[config.mk]
export PLATFORM = ihp-sg13g2
export DESIGN_NAME = fifo_rd_packer_flat
export DESIGN_NICKNAME = d
export VERILOG_FILES = /design/src/rtl/fifo_rd_packer_if.sv /design/src/rtl/fifo_rd_packer.sv /design/src/flat_wrapper.sv
export SDC_FILE = /design/constraint.sdc
export NUM_CORES = 1
export LEC_CHECK = 0
export BUFFER_PORTS_ARGS = -buffer_cell sg13g2_buf_2
export CAP_MARGIN = 20
export CORE_AREA = 22 22 281 284
export CTS_BUF_LIST = sg13g2_buf_8 sg13g2_buf_16
export DETAILED_ROUTE_END_ITERATION = 10
export DIE_AREA = 0 0 303 306
export GPL_TIMING_DRIVEN = 0
export PLACE_DENSITY = 0.59
export SKIP_CTS_REPAIR_TIMING = 1
export SYNTH_ARGS = -nofsm -noshare
export SYNTH_HDL_FRONTEND = slang
export SYNTH_SLANG_ARGS = --single-unit
[constraint.sdc]
create_clock -name clk -period 1.6 [get_ports clk]
set_input_delay 0.16 -clock clk [delete_from_list [all_inputs] [get_ports clk]]
set_output_delay 0.16 -clock clk [all_outputs]
set_load 0.01 [all_outputs]
[src/rtl/fifo_rd_packer_if.sv]
// Signal bundle between the FWFT FIFO read port, the packer and the wide output stream.
// The packer is the master: it drives the pop strobe, the output beat and the error flag.
interface fifo_rd_packer_if #(
    parameter int IN_WIDTH = 32,
    parameter int PACK_NUM = 4
);
    logic                         fifo_empty;
    logic [IN_WIDTH-1:0]          fifo_rdata;
    logic                         fifo_err;
    logic                         fifo_ren;
    logic                         flush;
    logic                         m_valid;
    logic [IN_WIDTH*PACK_NUM-1:0] m_data;
    logic [PACK_NUM-1:0]          m_keep;
    logic                         m_ready;
    logic                         err;

    modport master (
        input  fifo_empty, fifo_rdata, fifo_err, flush, m_ready,
        output fifo_ren, m_valid, m_data, m_keep, err
    );

    modport slave (
        output fifo_empty, fifo_rdata, fifo_err, flush, m_ready,
        input  fifo_ren, m_valid, m_data, m_keep, err
    );
endinterface

[src/rtl/fifo_rd_packer.sv]
// Packs PACK_NUM narrow FWFT FIFO words into one wide registered beat, with
// partial beats on flush or idle timeout and a sticky FIFO ECC error flag.
// Handshake: a beat transfers on a clk edge where m_valid && m_ready; while m_valid
// is high and m_ready low, m_data and m_keep hold. A word is popped on an edge where fifo_ren is high.
module fifo_rd_packer #(
    parameter int IN_WIDTH      = 32,
    parameter int PACK_NUM      = 4,
    parameter int FLUSH_TIMEOUT = 64,
    parameter int TO_CNT_WIDTH  = 8
) (
    input  logic                 clk,
    input  logic                 rst_n,
    fifo_rd_packer_if.master     bus,
    output logic [1:0]           dbg_state
);
    localparam int CNT_W = $clog2(PACK_NUM + 1);
    localparam logic [CNT_W-1:0] CNT_FULL = CNT_W'(PACK_NUM);
    localparam bit TO_EN = (FLUSH_TIMEOUT != 0);
    localparam logic [TO_CNT_WIDTH-1:0] TO_LAST =
        TO_EN ? TO_CNT_WIDTH'(FLUSH_TIMEOUT - 1) : '0;

    typedef enum logic [1:0] {ST_EMPTY, ST_FILL, ST_FULL} state_e;

    state_e                             state;
    logic [PACK_NUM-1:0][IN_WIDTH-1:0]  acc, acc_nxt;
    logic [CNT_W-1:0]                   acc_cnt, cnt_nxt;
    logic                               flush_pend, fp_nxt;
    logic [TO_CNT_WIDTH-1:0]            idle_cnt, idle_nxt;
    logic                               m_valid_q, valid_nxt;
    logic [PACK_NUM-1:0][IN_WIDTH-1:0]  m_data_q, data_nxt, beat_data;
    logic [PACK_NUM-1:0]                m_keep_q, keep_nxt, beat_keep;
    logic                               err_q, err_nxt;
    logic                               out_free, move, pop, idle_inc, to_hit, flush_set;

    always_comb begin
        state     = ST_FILL;
        out_free  = 1'b0;
        move      = 1'b0;
        pop       = 1'b0;
        idle_inc  = 1'b0;
        to_hit    = 1'b0;
        flush_set = 1'b0;
        acc_nxt   = acc;
        cnt_nxt   = acc_cnt;
        idle_nxt  = idle_cnt;
        valid_nxt = m_valid_q;
        data_nxt  = m_data_q;
        keep_nxt  = m_keep_q;
        beat_data = '0;
        beat_keep = '0;
        err_nxt   = err_q | bus.fifo_err;

        if (acc_cnt == '0)          state = ST_EMPTY;
        else if (acc_cnt == CNT_FULL) state = ST_FULL;

        out_free = !m_valid_q || bus.m_ready;
        move     = out_free && (state == ST_FULL || (flush_pend && state != ST_EMPTY));
        pop      = rst_n && !bus.fifo_empty && !flush_pend && (state != ST_FULL || move);

        // Only filled lanes reach the output; the rest are forced to zero.
        for (int i = 0; i < PACK_NUM; i++) begin
            if (CNT_W'(i) < acc_cnt) begin
                beat_keep[i] = 1'b1;
                beat_data[i] = acc[i];
            end
        end

        if (move) begin
            cnt_nxt = pop ? CNT_W'(1) : '0;
            if (pop) acc_nxt[0] = bus.fifo_rdata;
        end else if (pop) begin
            for (int i = 0; i < PACK_NUM; i++) begin
                if (CNT_W'(i) == acc_cnt) acc_nxt[i] = bus.fifo_rdata;
            end
            cnt_nxt = acc_cnt + 1'b1;
        end

        if (move) begin
            valid_nxt = 1'b1;
            data_nxt  = beat_data;
            keep_nxt  = beat_keep;
        end else if (m_valid_q && bus.m_ready) begin
            valid_nxt = 1'b0;
        end

        idle_inc = TO_EN && state == ST_FILL && !pop && !flush_pend;
        to_hit   = idle_inc && idle_cnt == TO_LAST;
        if (pop || move || state != ST_FILL) idle_nxt = '0;
        else if (to_hit)                     idle_nxt = '0;
        else if (idle_inc)                   idle_nxt = idle_cnt + 1'b1;

        // A flush landing on a move cycle only matters if a word enters the fresh beat.
        flush_set = bus.flush && (move ? pop : (state != ST_EMPTY || pop));
        fp_nxt    = flush_set || to_hit || (flush_pend && !move);
    end

    always_ff @(posedge clk or negedge rst_n) begin
        if (!rst_n) begin
            acc        <= '0;
            acc_cnt    <= '0;
            flush_pend <= 1'b0;
            idle_cnt   <= '0;
            m_valid_q  <= 1'b0;
            m_data_q   <= '0;
            m_keep_q   <= '0;
            err_q      <= 1'b0;
        end else begin
            acc        <= acc_nxt;
            acc_cnt    <= cnt_nxt;
            flush_pend <= fp_nxt;
            idle_cnt   <= idle_nxt;
            m_valid_q  <= valid_nxt;
            m_data_q   <= data_nxt;
            m_keep_q   <= keep_nxt;
            err_q      <= err_nxt;
        end
    end

    assign bus.fifo_ren = pop;
    assign bus.m_valid  = m_valid_q;
    assign bus.m_data   = m_data_q;
    assign bus.m_keep   = m_keep_q;
    assign bus.err      = err_q;
    assign dbg_state    = state;
endmodule
[src/flat_wrapper.sv]
// flat-port wrapper written by rule: the top's interface ports become plain ports
module fifo_rd_packer_flat 
#(
    parameter int IN_WIDTH      = 32,
    parameter int PACK_NUM      = 4,
    parameter int FLUSH_TIMEOUT = 64,
    parameter int TO_CNT_WIDTH  = 8
)
  (clk, rst_n, dbg_state, bus_fifo_empty, bus_fifo_rdata, bus_fifo_err, bus_flush, bus_m_ready, bus_fifo_ren, bus_m_valid, bus_m_data, bus_m_keep, bus_err);
  fifo_rd_packer_if #(.IN_WIDTH(IN_WIDTH), .PACK_NUM(PACK_NUM)) bus_i ();
  input  logic clk;
  input  logic rst_n;
  output logic [1:0] dbg_state;
  input wire logic [$bits(bus_i.fifo_empty)-1:0] bus_fifo_empty;
  input wire logic [$bits(bus_i.fifo_rdata)-1:0] bus_fifo_rdata;
  input wire logic [$bits(bus_i.fifo_err)-1:0] bus_fifo_err;
  input wire logic [$bits(bus_i.flush)-1:0] bus_flush;
  input wire logic [$bits(bus_i.m_ready)-1:0] bus_m_ready;
  output wire logic [$bits(bus_i.fifo_ren)-1:0] bus_fifo_ren;
  output wire logic [$bits(bus_i.m_valid)-1:0] bus_m_valid;
  output wire logic [$bits(bus_i.m_data)-1:0] bus_m_data;
  output wire logic [$bits(bus_i.m_keep)-1:0] bus_m_keep;
  output wire logic [$bits(bus_i.err)-1:0] bus_err;
  assign bus_i.fifo_empty = bus_fifo_empty;
  assign bus_i.fifo_rdata = bus_fifo_rdata;
  assign bus_i.fifo_err = bus_fifo_err;
  assign bus_i.flush = bus_flush;
  assign bus_i.m_ready = bus_m_ready;
  assign bus_fifo_ren = bus_i.fifo_ren;
  assign bus_m_valid = bus_i.m_valid;
  assign bus_m_data = bus_i.m_data;
  assign bus_m_keep = bus_i.m_keep;
  assign bus_err = bus_i.err;
  fifo_rd_packer #(.IN_WIDTH(IN_WIDTH), .PACK_NUM(PACK_NUM), .FLUSH_TIMEOUT(FLUSH_TIMEOUT), .TO_CNT_WIDTH(TO_CNT_WIDTH)) u_core (.clk(clk), .rst_n(rst_n), .bus(bus_i), .dbg_state(dbg_state));
endmodule
==> metrics.csv, run 1 <==
stage;metric;value;unit
outcome;status;finished, final reports clean;
detailed_routing;drc;0;
global_routing;grt-ovfl-total;0;
critical_path;crit_fanout;8;
cells_and_area;ff_latch_area;13400;µm²
clock_tree;cts-root-buf;buf_8;
place;finalWeightedCongestion;0.531;
detailed_routing;drt_wl_total;46.1;mm
power_and_ir_drop;switching_share;21.5;%
critical_path;worst-setup-path-type;flip-flop to flip-flop;
sta;whs;0.0506;ns
clock_tree;numCtsBuffers;44;
hold_path;hp-class;primary input to flip-flop;
power_and_ir_drop;power_frac_comb;21.6;%
global_routing;metal3_usage;11.5;%
cells_and_area;drive_above_1_share;26.8;%
clock_tree;clock_latency;0.32;ns
place;port_buffers;174;
yosys;synth_flop_cell;dfrbpq_1;
place;dp_hpwl;36.1;mm
cells_and_area;area_growth;22.9;%
sta;final_hold_viol_count;0;
power_and_ir_drop;p_per_area;1050;nW/µm²
clock_tree;htree_num_levels;3;
power_and_ir_drop;p_leak;2880;nW
clock_tree;clock_sinks;274;
floorplanning;nWellTaps;0;
sta;max_slew.worst_pin.slew;0.315;ns
clock_tree;clkSlewWorstSetupHoldPaths;0.03;ns
global_routing;metal2_usage;14.6;%
detailed_routing;drtAntennaViolNets;0;
cells_and_area;fin_nets;1142;
yosys;ys_seq_area_share;67.4;%
global_routing;grt_max_degree;9;
floorplanning;die_h;306;µm
sta;drv_fanout;0;
floorplanning;coreArea;67500;µm²
detailed_routing;routedWlPerCell;41.6;µm
clock_tree;cts_buffer_depth;3;
critical_path;critPathLaunchType;flip-flop;
global_routing;grt_usage;6.47;%
sta;fin_crit;1.49;ns
critical_path;worstSetupEndpointType;flip-flop;
yosys;ys_ff_latch;274;
critical_path;arrival;1.68;ns
job;maxCapViolations;0;
global_routing;grt_use_metal4;0;%
global_routing;grt_pass1_wl;65.6;mm
cells_and_area;diodes;0;
cells_and_area;num-fill-cells;4109;
sta;setup_violations;0;
sta;fin_skew;0.0161;ns
power_and_ir_drop;clock_power_share;24.2;%
power_and_ir_drop;internal_power;20.2;mW
sta;report.final.slew_viol_count;0;
detailed_routing;drt_pass1_iterations;4;
floorplanning;fp-row-count;69;
clock_tree;cts_tree;built;
yosys;ys_warn_count;1;
critical_path;required;1.79;ns
detailed_routing;vias_per_cell;6.14;
global_routing;antenna_found_initial;0;
floorplanning;dieArea;92700;µm²
cells_and_area;layout_common_cells;dfrbpq_1, buf_2, mux2_1, buf_1, nand2_1;
yosys;syn-num-nets;822;
global_routing;grt_pass1_vias;7718;
power_and_ir_drop;ir_drop;11.1;mV
yosys;synth.avg_cell_area;25.4;µm²
sta;max_freq;0.673;GHz
sta;rsz0062_at_grt;false;
floorplanning;die_x;303;µm
detailed_routing;drt_iter0_drc;191;
sta;max_slew_margin;87.4;%
cells_and_area;utilization;36.3;%
yosys;ys_types;28;
cells_and_area;multi_input_area;5810;µm²
global_routing;grt_busiest_layer;Metal2;
sta;period_share;92.9;%
floorplanning;start_util;29.5;%
floorplanning;io_pins;175;
cells_and_area;final_common_cell;dfrbpq_1;
power_and_ir_drop;power.share.sequential;54.2;%
power_and_ir_drop;power_switching;5.53;mW
yosys;netlist_instances;784;
detailed_routing;via_count;6799;
yosys;syn_area;19900;µm²
-- final cells by class --
class                           instances  share of cell area [%]
Buffer                                 46                    2.66
Clock buffer                           50                    8.47
Sequential cell                       274                    54.9
Timing Repair Buffer                  274                    10.1
Multi-Input combinational cell        458                    23.7
Inverter                                6                   0.133
-- cells by family (layout without fill, tap and decap cells) --
logic type      after synthesis  in the layout  share of synthesized area, %
mux                         161            161                          14.7
compound gates              111            111                          6.30
flops                       274            274                          67.4
buf+inv                      52            376                          3.41
simple gates                178            178                          7.60
xor+xnor                      8              8                         0.583
-- state kept, by name, summed over array words and instances, names as in the netlist --
register	cells
u_core.acc_cnt	3
u_core.bus.m_valid	1
u_core.bus.m_data	128
u_core.bus.err	1
u_core.idle_cnt	8
u_core.acc	128
u_core.bus.m_keep	4
u_core.flush_pend	1
-- synthesized netlist by cell type, types with 5 or more instances --
library cell | count | area (µm²)
buf_8 | 10 | 236
buf_1 | 8 | 58.1
mux2_1 | 161 | 2920
xor2_1 | 5 | 72.6
a21o_1 | 68 | 864
dfrbpq_1 | 274 | 13400
a21oi_1 | 6 | 54.4
nor2_1 | 9 | 65.3
and2_1 | 66 | 599
buf_4 | 18 | 261
o21ai_1 | 37 | 336
inv_1 | 6 | 32.7
buf_2 | 10 | 90.7
nand2_1 | 76 | 552
-- power by group through the flow --
stage | clock [mW] | sequential (mW) | combinational, mW
2_1_floorplan | 0 | 14.0 | 2.97
3_3_place_gp | 0 | 14.1 | 5.24
3_5_place_dp | 0 | 14.0 | 5.59
4_1_cts | 6.28 | 14.0 | 5.61
5_1_grt | 6.54 | 14.1 | 6.21
6_report | 6.22 | 13.9 | 5.56
-- stage by stage --
stage          power (mW)  instance area [µm²]  setup TNS (ns)  setup slack (ns)  std cells
6_report             25.7                24500               0             0.114       1108
5_1_grt              26.9                24500               0           0.00141       1108
4_1_cts              25.9                24200          -56.26            -0.468       1096
3_5_place_dp         19.6                22100          -99.67            -0.827       1046
3_3_place_gp         19.3                21500         -991.47             -3.02        958
2_1_floorplan        17.0                19900               0             0.468        784
-- critical path, stage by stage, from the launching register on --
cell and delay [ns]:
dfrbpq_1 0.17, buf_4 0.07, buf_2 0.12, nor4_2 0.22, nand2_2 0.11, nor2_2 0.09, buf_8 0.10, buf_1 0.08
buf_8 0.09, buf_4 0.13, mux2_1 0.18
-- metal layers --
layer   up-vias  routed length, µm
Metal5        -                  0
Metal3       19              22900
Metal2     3228              23000
Metal1     3552                  -
Metal4        0                176
-- worst paths after layout --
path | startpoint | end | slack, ns | cells after the start
setup / recovery | u_core.flush_pend$_DFF_PN0_ | u_core.acc[114]$_DFFE_PN0P_ | 0.11 | 10
hold / removal | bus_flush | u_core.flush_pend$_DFF_PN0_ | 0.05 | 3
setup reg to reg | u_core.flush_pend$_DFF_PN0_ | u_core.acc[114]$_DFFE_PN0P_ | 0.11 | 10
hold reg to reg | u_core.bus.m_keep[0]$_DFFE_PN0P_ | u_core.bus.m_keep[0]$_DFFE_PN0P_ | 0.28 | 1
max in group asynchronous | rst_n | u_core.acc[21]$_DFFE_PN0P_ | 0.41 | 6
min in group asynchronous | rst_n | u_core.acc_cnt[1]$_DFFE_PN0P_ | 0.38 | 3
Power figures use the tool's default switching activity.
==> run 2: changes to the inputs <==
Settings changed: CORE_AREA 22 22 281 284 to 22 22 311 257, DIE_AREA 0 0 303 306 to 0 0 333 279, SKIP_CTS_REPAIR_TIMING 1 to default.
==> run 2 against run 1 <==
Net effect:
- first-iteration DRC count up 12%
- core utilization up 0.95 points
- sequential share of layout area down 0.62 points
- clock skew down 0.0097 ns
- via count up 0.44%
- hold slack better by 0.011 ns
- sequential cell count unchanged
- clock power up 8.5%
- critical path depth unchanged
- design area up 1.1%
- largest power group unchanged
==> metrics.csv, run 2 (same netlist as run 1, synthesis figures left out) <==
stage;metric;value;unit;change
detailed_routing;vias_per_cell;6.16;;was 6.14
clock_tree;cts-root-buf;buf_16;;was buf_8
cells_and_area;fin_nets;1143;;was 1142
global_routing;metal2_usage;15.0;%;was 14.6%
place;pre_cts_slack;-1.24;ns;was -0.827 ns
global_routing;grt_pass1_wl;66.2;mm;was 65.6 mm
global_routing;grt_pass1_vias;7739;;was 7718
clock_tree;cts_buffer_depth;3;;unchanged
power_and_ir_drop;p_per_area;1070;nW/µm²;was 1050 nW/µm²
cells_and_area;final_cells;1109;;was 1108
power_and_ir_drop;internal_power;20.7;mW;was 20.2 mW
critical_path;worst-setup-path-type;flip-flop to flip-flop;;unchanged
floorplanning;dieArea;92900;µm²;was 92700 µm²
global_routing;grt_use_metal4;0;%;unchanged
floorplanning;die_h;279;µm;was 306 µm
clock_tree;numCtsBuffers;44;;unchanged
power_and_ir_drop;power_switching;5.75;mW;was 5.53 mW
sta;rsz0062_at_grt;false;;unchanged
critical_path;rr_worst_depth;10;;unchanged
sta;layout_setup_ws;0.116;ns;was 0.114 ns
hold_path;holdPathEnd;u_core.bus.err$_DFF_PN0_;;was u_core.flush_pend$_DFF_PN0_
cells_and_area;num-fill-cells;3999;;was 4109
power_and_ir_drop;clock_power_share;25.5;%;was 24.2%
sta;max_freq;0.674;GHz;was 0.673 GHz
detailed_routing;drt_pass1_iterations;4;;unchanged
critical_path;cp_common_cell;buf_4;;
floorplanning;nWellTaps;0;;unchanged
clock_tree;htree_num_levels;3;;unchanged
place;placed_cells;1045;;was 1046
critical_path;path_delay_family;buffers and inverters;;unchanged
cells_and_area;layout_common_cells;dfrbpq_1, buf_2, mux2_1, buf_1, nand2_1;;unchanged
critical_path;critPathLaunchType;flip-flop;;unchanged
place;finalWeightedCongestion;0.531;;about the same
hold_path;hp-class;primary input to flip-flop;;unchanged
critical_path;r2r_start;u_core.flush_pend$_DFF_PN0_;;unchanged
critical_path;cpPeakStageDelay;0.19;ns;was 0.22 ns
power_and_ir_drop;ir_drop;6.49;mV;was 11.1 mV
sta;final_hold_viol_count;0;;unchanged
detailed_routing;drc;0;;unchanged
cells_and_area;final_common_cell;dfrbpq_1;;unchanged
critical_path;crit_fanout;8;;unchanged
outcome;status;finished, final reports clean;;unchanged
critical_path;r2r_slack;0.12;ns;was 0.11 ns
critical_path;crit_buf_inv;7;;was 6
hold_path;hold-path-cell-count;2;;was 3
detailed_routing;drt_iter0_drc;214;;was 191
job;maxCapViolations;0;;unchanged
sta;setup_violations;0;;unchanged
critical_path;cp_cell_sequence;buf_4 -> buf_2 -> o21ai_1 -> a21o_1 -> buf_8 -> buf_4 -> buf_4 -> buf_4 -> buf_2 -> mux2_1;;was buf_4 -> buf_2 -> nor4_2 -> nand2_2 -> nor2_2 -> buf_8 -> buf_1 -> buf_8 -> buf_4 -> mux2_1
floorplanning;fp-row-count;61;;was 69
clock_tree;holdBufCountCts;0;;
critical_path;cp_slowest_cell;mux2_1;;was nor4_2
sta;fin_crit;1.48;ns;was 1.49 ns
clock_tree;clock_latency;0.27;ns;was 0.32 ns
power_and_ir_drop;p_leak;2810;nW;was 2880 nW
sta;fin_skew;0.00639;ns;was 0.0161 ns
place;placed_area;22100;µm²;about the same
global_routing;grt_usage;6.52;%;was 6.47%
global_routing;grt_busiest_layer;Metal2;;unchanged
critical_path;worstSetupEndpointType;flip-flop;;unchanged
global_routing;metal3_usage;11.5;%;about the same
floorplanning;coreArea;66500;µm²;was 67500 µm²
detailed_routing;drtAntennaViolNets;0;;unchanged
detailed_routing;via_count;6829;;was 6799
hold_path;worstHoldStart;bus_fifo_err;;was bus_flush
sta;max_slew.worst_pin.slew;0.328;ns;was 0.315 ns
sta;fin_setup_tns;0;ns;unchanged
clock_tree;cts_tree;built;;unchanged
sta;report.final.slew_viol_count;0;;unchanged
cells_and_area;drive_above_1_share;27.5;%;was 26.8%
global_routing;grt_max_degree;9;;unchanged
cells_and_area;area_growth;24.3;%;was 22.9%
global_routing;antenna_found_initial;0;;unchanged
sta;drv_fanout;0;;unchanged
place;port_buffers;174;;unchanged
cells_and_area;diodes;0;;unchanged
sta;period_share;92.7;%;was 92.9%
floorplanning;die_x;333;µm;was 303 µm
detailed_routing;drt_wl_total;46.5;mm;was 46.1 mm
sta;whs;0.0616;ns;was 0.0506 ns
clock_tree;clkSlewWorstSetupHoldPaths;0.03;ns;about the same
clock_tree;clock_sinks;274;;unchanged
sta;max_slew_margin;86.9;%;was 87.4%
detailed_routing;routedWlPerCell;41.9;µm;was 41.6 µm
floorplanning;io_pins;175;;unchanged
power_and_ir_drop;power.share.sequential;52.8;%;was 54.2%
cells_and_area;stdcell_area;24800;µm²;was 24500 µm²
power_and_ir_drop;switching_share;21.8;%;was 21.5%
floorplanning;start_util;29.9;%;was 29.5%
global_routing;grt-ovfl-total;0;;unchanged
power_and_ir_drop;power_frac_comb;21.7;%;was 21.6%
critical_path;arrival;1.63;ns;was 1.68 ns
power_and_ir_drop;power;26.4;mW;was 25.7 mW
cells_and_area;utilization;37.2;%;was 36.3%
critical_path;r2r_end;u_core.bus.m_data[18]$_DFFE_PN0P_;;was u_core.acc[114]$_DFFE_PN0P_
critical_path;required;1.75;ns;was 1.79 ns
place;dp_hpwl;36.2;mm;was 36.1 mm
-- run 2: worst max-delay path by stage --
| stage | slack [ns] | to | from | cells after the start |
|---|---|---|---|---|
| floorplan | 0.47 | u_core.acc[100]$_DFFE_PN0P_ | u_core.acc_cnt[0]$_DFFE_PN0P_ | 6 |
| global placement | -3.15 | u_core.acc[110]$_DFFE_PN0P_ | rst_n | 7 |
| detailed placement | -1.24 | u_core.acc[112]$_DFFE_PN0P_ | rst_n | 12 |
| CTS | 0.0005 | u_core.bus.m_data[112]$_DFFE_PN0P_ | u_core.flush_pend$_DFF_PN0_ | 11 |
| global route | 0.002 | u_core.bus.m_data[118]$_DFFE_PN0P_ | u_core.flush_pend$_DFF_PN0_ | 11 |
| finish | 0.12 | u_core.bus.m_data[18]$_DFFE_PN0P_ | u_core.flush_pend$_DFF_PN0_ | 10 |
-- run 2: final cells by class --
cell class | count | area, µm² | share of cell area (%)
Buffer | 46 | 655 | 2.65
Clock buffer | 50 | 2270 | 9.16
Inverter | 6 | 32.7 | 0.132
Multi-Input combinational cell | 458 | 5820 | 23.5
Sequential cell | 274 | 13400 | 54.2
Timing Repair Buffer | 275 | 2560 | 10.3
-- run 2: repair_timing --
| action | 4_1_cts | 5_1_grt |
|---|---|---|
| setup endpoints to repair | 246 | 146 |
| endpoints found under the hold margin | 0 | 0 |
| setup buffers | 10 | 5 |
| gates resized for setup | 39 | 14 |
| pin swaps | 4 | 3 |
-- run 2: worst reg2reg max path: stages (launching register included) --
cell,delay (ns)
dfrbpq_1,0.17
buf_4,0.07
buf_2,0.12
o21ai_1,0.08
a21o_1,0.16
buf_8,0.10
buf_4,0.10
buf_4,0.12
buf_4,0.11
buf_2,0.15
mux2_1,0.19
-- run 2: per-layer routing --
metal | part of all wire, % | wire [µm]
Metal5 | 0.030 | 14
Metal4 | 0.43 | 198
Metal3 | 48 | 22500
Metal2 | 51 | 23700
-- run 2: power by group through the flow --
| stage | sequential [mW] | combinational [mW] | clock, mW |
|---|---|---|---|
| detailed placement | 14.0 | 5.66 | 0 |
| finish | 13.9 | 5.73 | 6.75 |
| global placement | 14.1 | 5.28 | 0 |
| CTS | 14.0 | 5.81 | 6.79 |
| floorplan | 14.0 | 2.97 | 0 |
| global route | 14.2 | 6.35 | 7.04 |
==> run 3: changes to the inputs <==
Settings changed: PLACE_DENSITY 0.59 to 0.46.
==> run 3 against run 2 <==
Net effect:
- register-to-register slack about the same
- critical path depth unchanged
- clock power about the same
- critical endpoint unchanged
- die area unchanged
- combinational power decreased by 2%
- wire length about the same
- sequential share of layout area about the same
- final cell count increased by 0.27%
- critical path type unchanged
==> metrics.csv, run 3 (same netlist as run 1, synthesis figures left out) <==
stage;metric;value;unit;change
outcome;status;finished, final reports clean;;unchanged
global_routing;grt_busiest_layer;Metal2;;unchanged
place;port_buffers;174;;unchanged
cells_and_area;diodes;0;;unchanged
cells_and_area;num-fill-cells;4025;;was 3999
global_routing;grt_pass1_vias;7746;;was 7739
clock_tree;clock_sinks;274;;unchanged
clock_tree;cts-root-buf;buf_16;;unchanged
detailed_routing;drt_iter0_drc;187;;was 214
floorplanning;die_x;333;µm;unchanged
detailed_routing;drt_pass1_iterations;4;;unchanged
place;dp_hpwl;36.1;mm;was 36.2 mm
critical_path;critPathLaunchType;flip-flop;;unchanged
cells_and_area;area_growth;24.2;%;was 24.3%
detailed_routing;drc;0;;unchanged
critical_path;required;1.75;ns;about the same
global_routing;grt_usage;6.50;%;was 6.52%
power_and_ir_drop;internal_power;20.6;mW;was 20.7 mW
critical_path;rr_worst_depth;10;;unchanged
power_and_ir_drop;p_per_area;1060;nW/µm²;was 1070 nW/µm²
sta;max_freq;0.670;GHz;was 0.674 GHz
floorplanning;nWellTaps;0;;unchanged
sta;max_slew.worst_pin.slew;0.303;ns;was 0.328 ns
detailed_routing;vias_per_cell;6.09;;was 6.16
critical_path;cp_common_cell;buf_4;;unchanged
detailed_routing;drtAntennaViolNets;0;;unchanged
power_and_ir_drop;power_switching;5.66;mW;was 5.75 mW
critical_path;worst-setup-path-type;flip-flop to flip-flop;;unchanged
floorplanning;start_util;29.9;%;unchanged
sta;fin_setup_tns;0;ns;unchanged
clock_tree;holdBufCountCts;0;;unchanged
sta;fin_skew;0.00515;ns;was 0.00639 ns
floorplanning;dieArea;92900;µm²;unchanged
cells_and_area;layout_common_cells;dfrbpq_1, buf_2, mux2_1, buf_1, nand2_1;;unchanged
cells_and_area;final_common_cell;dfrbpq_1;;unchanged
power_and_ir_drop;power.share.sequential;53.0;%;was 52.8%
hold_path;hp-class;primary input to flip-flop;;unchanged
floorplanning;fp-row-count;61;;unchanged
global_routing;grt_pass1_wl;65.9;mm;was 66.2 mm
clock_tree;cts_buffer_depth;3;;unchanged
sta;fin_crit;1.49;ns;was 1.48 ns
global_routing;antenna_found_initial;0;;unchanged
critical_path;worstSetupEndpointType;flip-flop;;unchanged
clock_tree;cts_tree;built;;unchanged
place;placed_cells;1050;;was 1045
cells_and_area;fin_nets;1146;;was 1143
clock_tree;clkSlewWorstSetupHoldPaths;0.03;ns;about the same
sta;rsz0062_at_grt;false;;unchanged
place;finalWeightedCongestion;0.530;;was 0.531
critical_path;cp_cell_sequence;buf_4 -> buf_2 -> o21ai_1 -> a21o_1 -> buf_4 -> buf_4 -> buf_4 -> buf_4 -> buf_2 -> mux2_1;;was buf_4 -> buf_2 -> o21ai_1 -> a21o_1 -> buf_8 -> buf_4 -> buf_4 -> buf_4 -> buf_2 -> mux2_1
cells_and_area;final_cells;1112;;was 1109
detailed_routing;routedWlPerCell;41.8;µm;was 41.9 µm
power_and_ir_drop;ir_drop;13.8;mV;was 6.49 mV
sta;period_share;93.3;%;was 92.7%
global_routing;grt-ovfl-total;0;;unchanged
detailed_routing;via_count;6774;;was 6829
power_and_ir_drop;switching_share;21.5;%;was 21.8%
global_routing;grt_use_metal4;0;%;unchanged
sta;report.final.slew_viol_count;0;;unchanged
clock_tree;numCtsBuffers;44;;unchanged
hold_path;hold-path-cell-count;2;;unchanged
power_and_ir_drop;clock_power_share;25.6;%;was 25.5%
clock_tree;clock_latency;0.26;ns;was 0.27 ns
critical_path;crit_fanout;8;;unchanged
critical_path;cp_slowest_cell;mux2_1;;unchanged
detailed_routing;drt_wl_total;46.5;mm;about the same
global_routing;grt_max_degree;9;;unchanged
sta;final_hold_viol_count;0;;unchanged
floorplanning;coreArea;66500;µm²;unchanged
cells_and_area;drive_above_1_share;27.6;%;was 27.5%
global_routing;metal3_usage;12.1;%;was 11.5%
floorplanning;die_h;279;µm;unchanged
sta;drv_fanout;0;;unchanged
floorplanning;io_pins;175;;unchanged
critical_path;arrival;1.64;ns;was 1.63 ns
clock_tree;htree_num_levels;3;;unchanged
global_routing;metal2_usage;14.1;%;was 15.0%
power_and_ir_drop;p_leak;2810;nW;about the same
job;maxCapViolations;0;;unchanged
power_and_ir_drop;power_frac_comb;21.4;%;was 21.7%
sta;max_slew_margin;87.9;%;was 86.9%
sta;setup_violations;0;;unchanged
critical_path;cpPeakStageDelay;0.18;ns;was 0.19 ns
## run 3: cell types whose count changed in the layout (fill, tap and decap cells not counted), sizes merged
| cell | delta |
|---|---|
| buf | +3 |
## run 3: path summary, 6_finish.rpt
kind | from | endpoint | slack [ns]
worst max-delay path | u_core.flush_pend$_DFF_PN0_ | u_core.bus.m_data[18]$_DFFE_PN0P_ | 0.11
worst min-delay path | bus_fifo_err | u_core.bus.err$_DFF_PN0_ | 0.07
worst max register to register | u_core.flush_pend$_DFF_PN0_ | u_core.bus.m_data[18]$_DFFE_PN0P_ | 0.11
worst min register to register | u_core.bus.m_keep[0]$_DFFE_PN0P_ | u_core.bus.m_keep[0]$_DFFE_PN0P_ | 0.28
max in group asynchronous | rst_n | u_core.bus.m_data[47]$_DFFE_PN0P_ | 0.47
min in group asynchronous | rst_n | u_core.bus.m_data[64]$_DFFE_PN0P_ | 0.29
## run 3: timing repair
item | in CTS | in global routing
pin swaps | 3 | 3
resized for setup | 31 | 13
setup endpoints to repair | 236 | 95
setup buffers | 5 | 8
gates cloned | 0 | 0
## run 3: area by class of cell
type / instances / area (µm²) / share of cell area (%)
timing repair buffer: 278 / 2550 / 10.3
buffer: 46 / 646 / 2.61
inverter: 6 / 32.7 / 0.132
multi-input combinational: 458 / 5810 / 23.5
sequential: 274 / 13400 / 54.3
clock buffer: 50 / 2270 / 9.17
## run 3: critical path: cells and delay by family, from the launching register on
kind	cells	cell delay, ns
mux	1	0.18
compound gates	2	0.21
flops	1	0.17
buf+inv	7	0.82
## run 3: through the flow
| step | setup slack [ns] | hold slack [ns] | total power [mW] | utilization (%) | cell area [µm²] |
|---|---|---|---|---|---|
| 2_1_floorplan | 0.468 | 0.257 | 17.0 | - | 19900 |
| 3_3_place_gp | -3.28 | 0.271 | 19.4 | 32.3 | 21500 |
| 3_5_place_dp | -0.866 | 0.277 | 19.7 | 33.3 | 22200 |
| 4_1_cts | 0.00901 | 0.0225 | 26.5 | 37.0 | 24600 |
| 5_1_grt | 0.00599 | 0.0259 | 27.5 | 37.2 | 24700 |
| 6_report | 0.107 | 0.0676 | 26.3 | 37.2 | 24700 |
## run 3: metal layers
metal   routed length, µm  vias to the layer above
Metal3              23800                       15
Metal5                  0                        -
Metal1                  -                     3562
Metal4                 52                        0
Metal2              22600                     3197
## run 3: power groups by stage
stage	clock network [mW]	logic [mW]	registers [mW]
2_1_floorplan	0	2.97	14.0
3_3_place_gp	0	5.28	14.1
3_5_place_dp	0	5.63	14.0
4_1_cts	6.80	5.76	14.0
5_1_grt	7.04	6.26	14.2
6_report	6.72	5.64	13.9
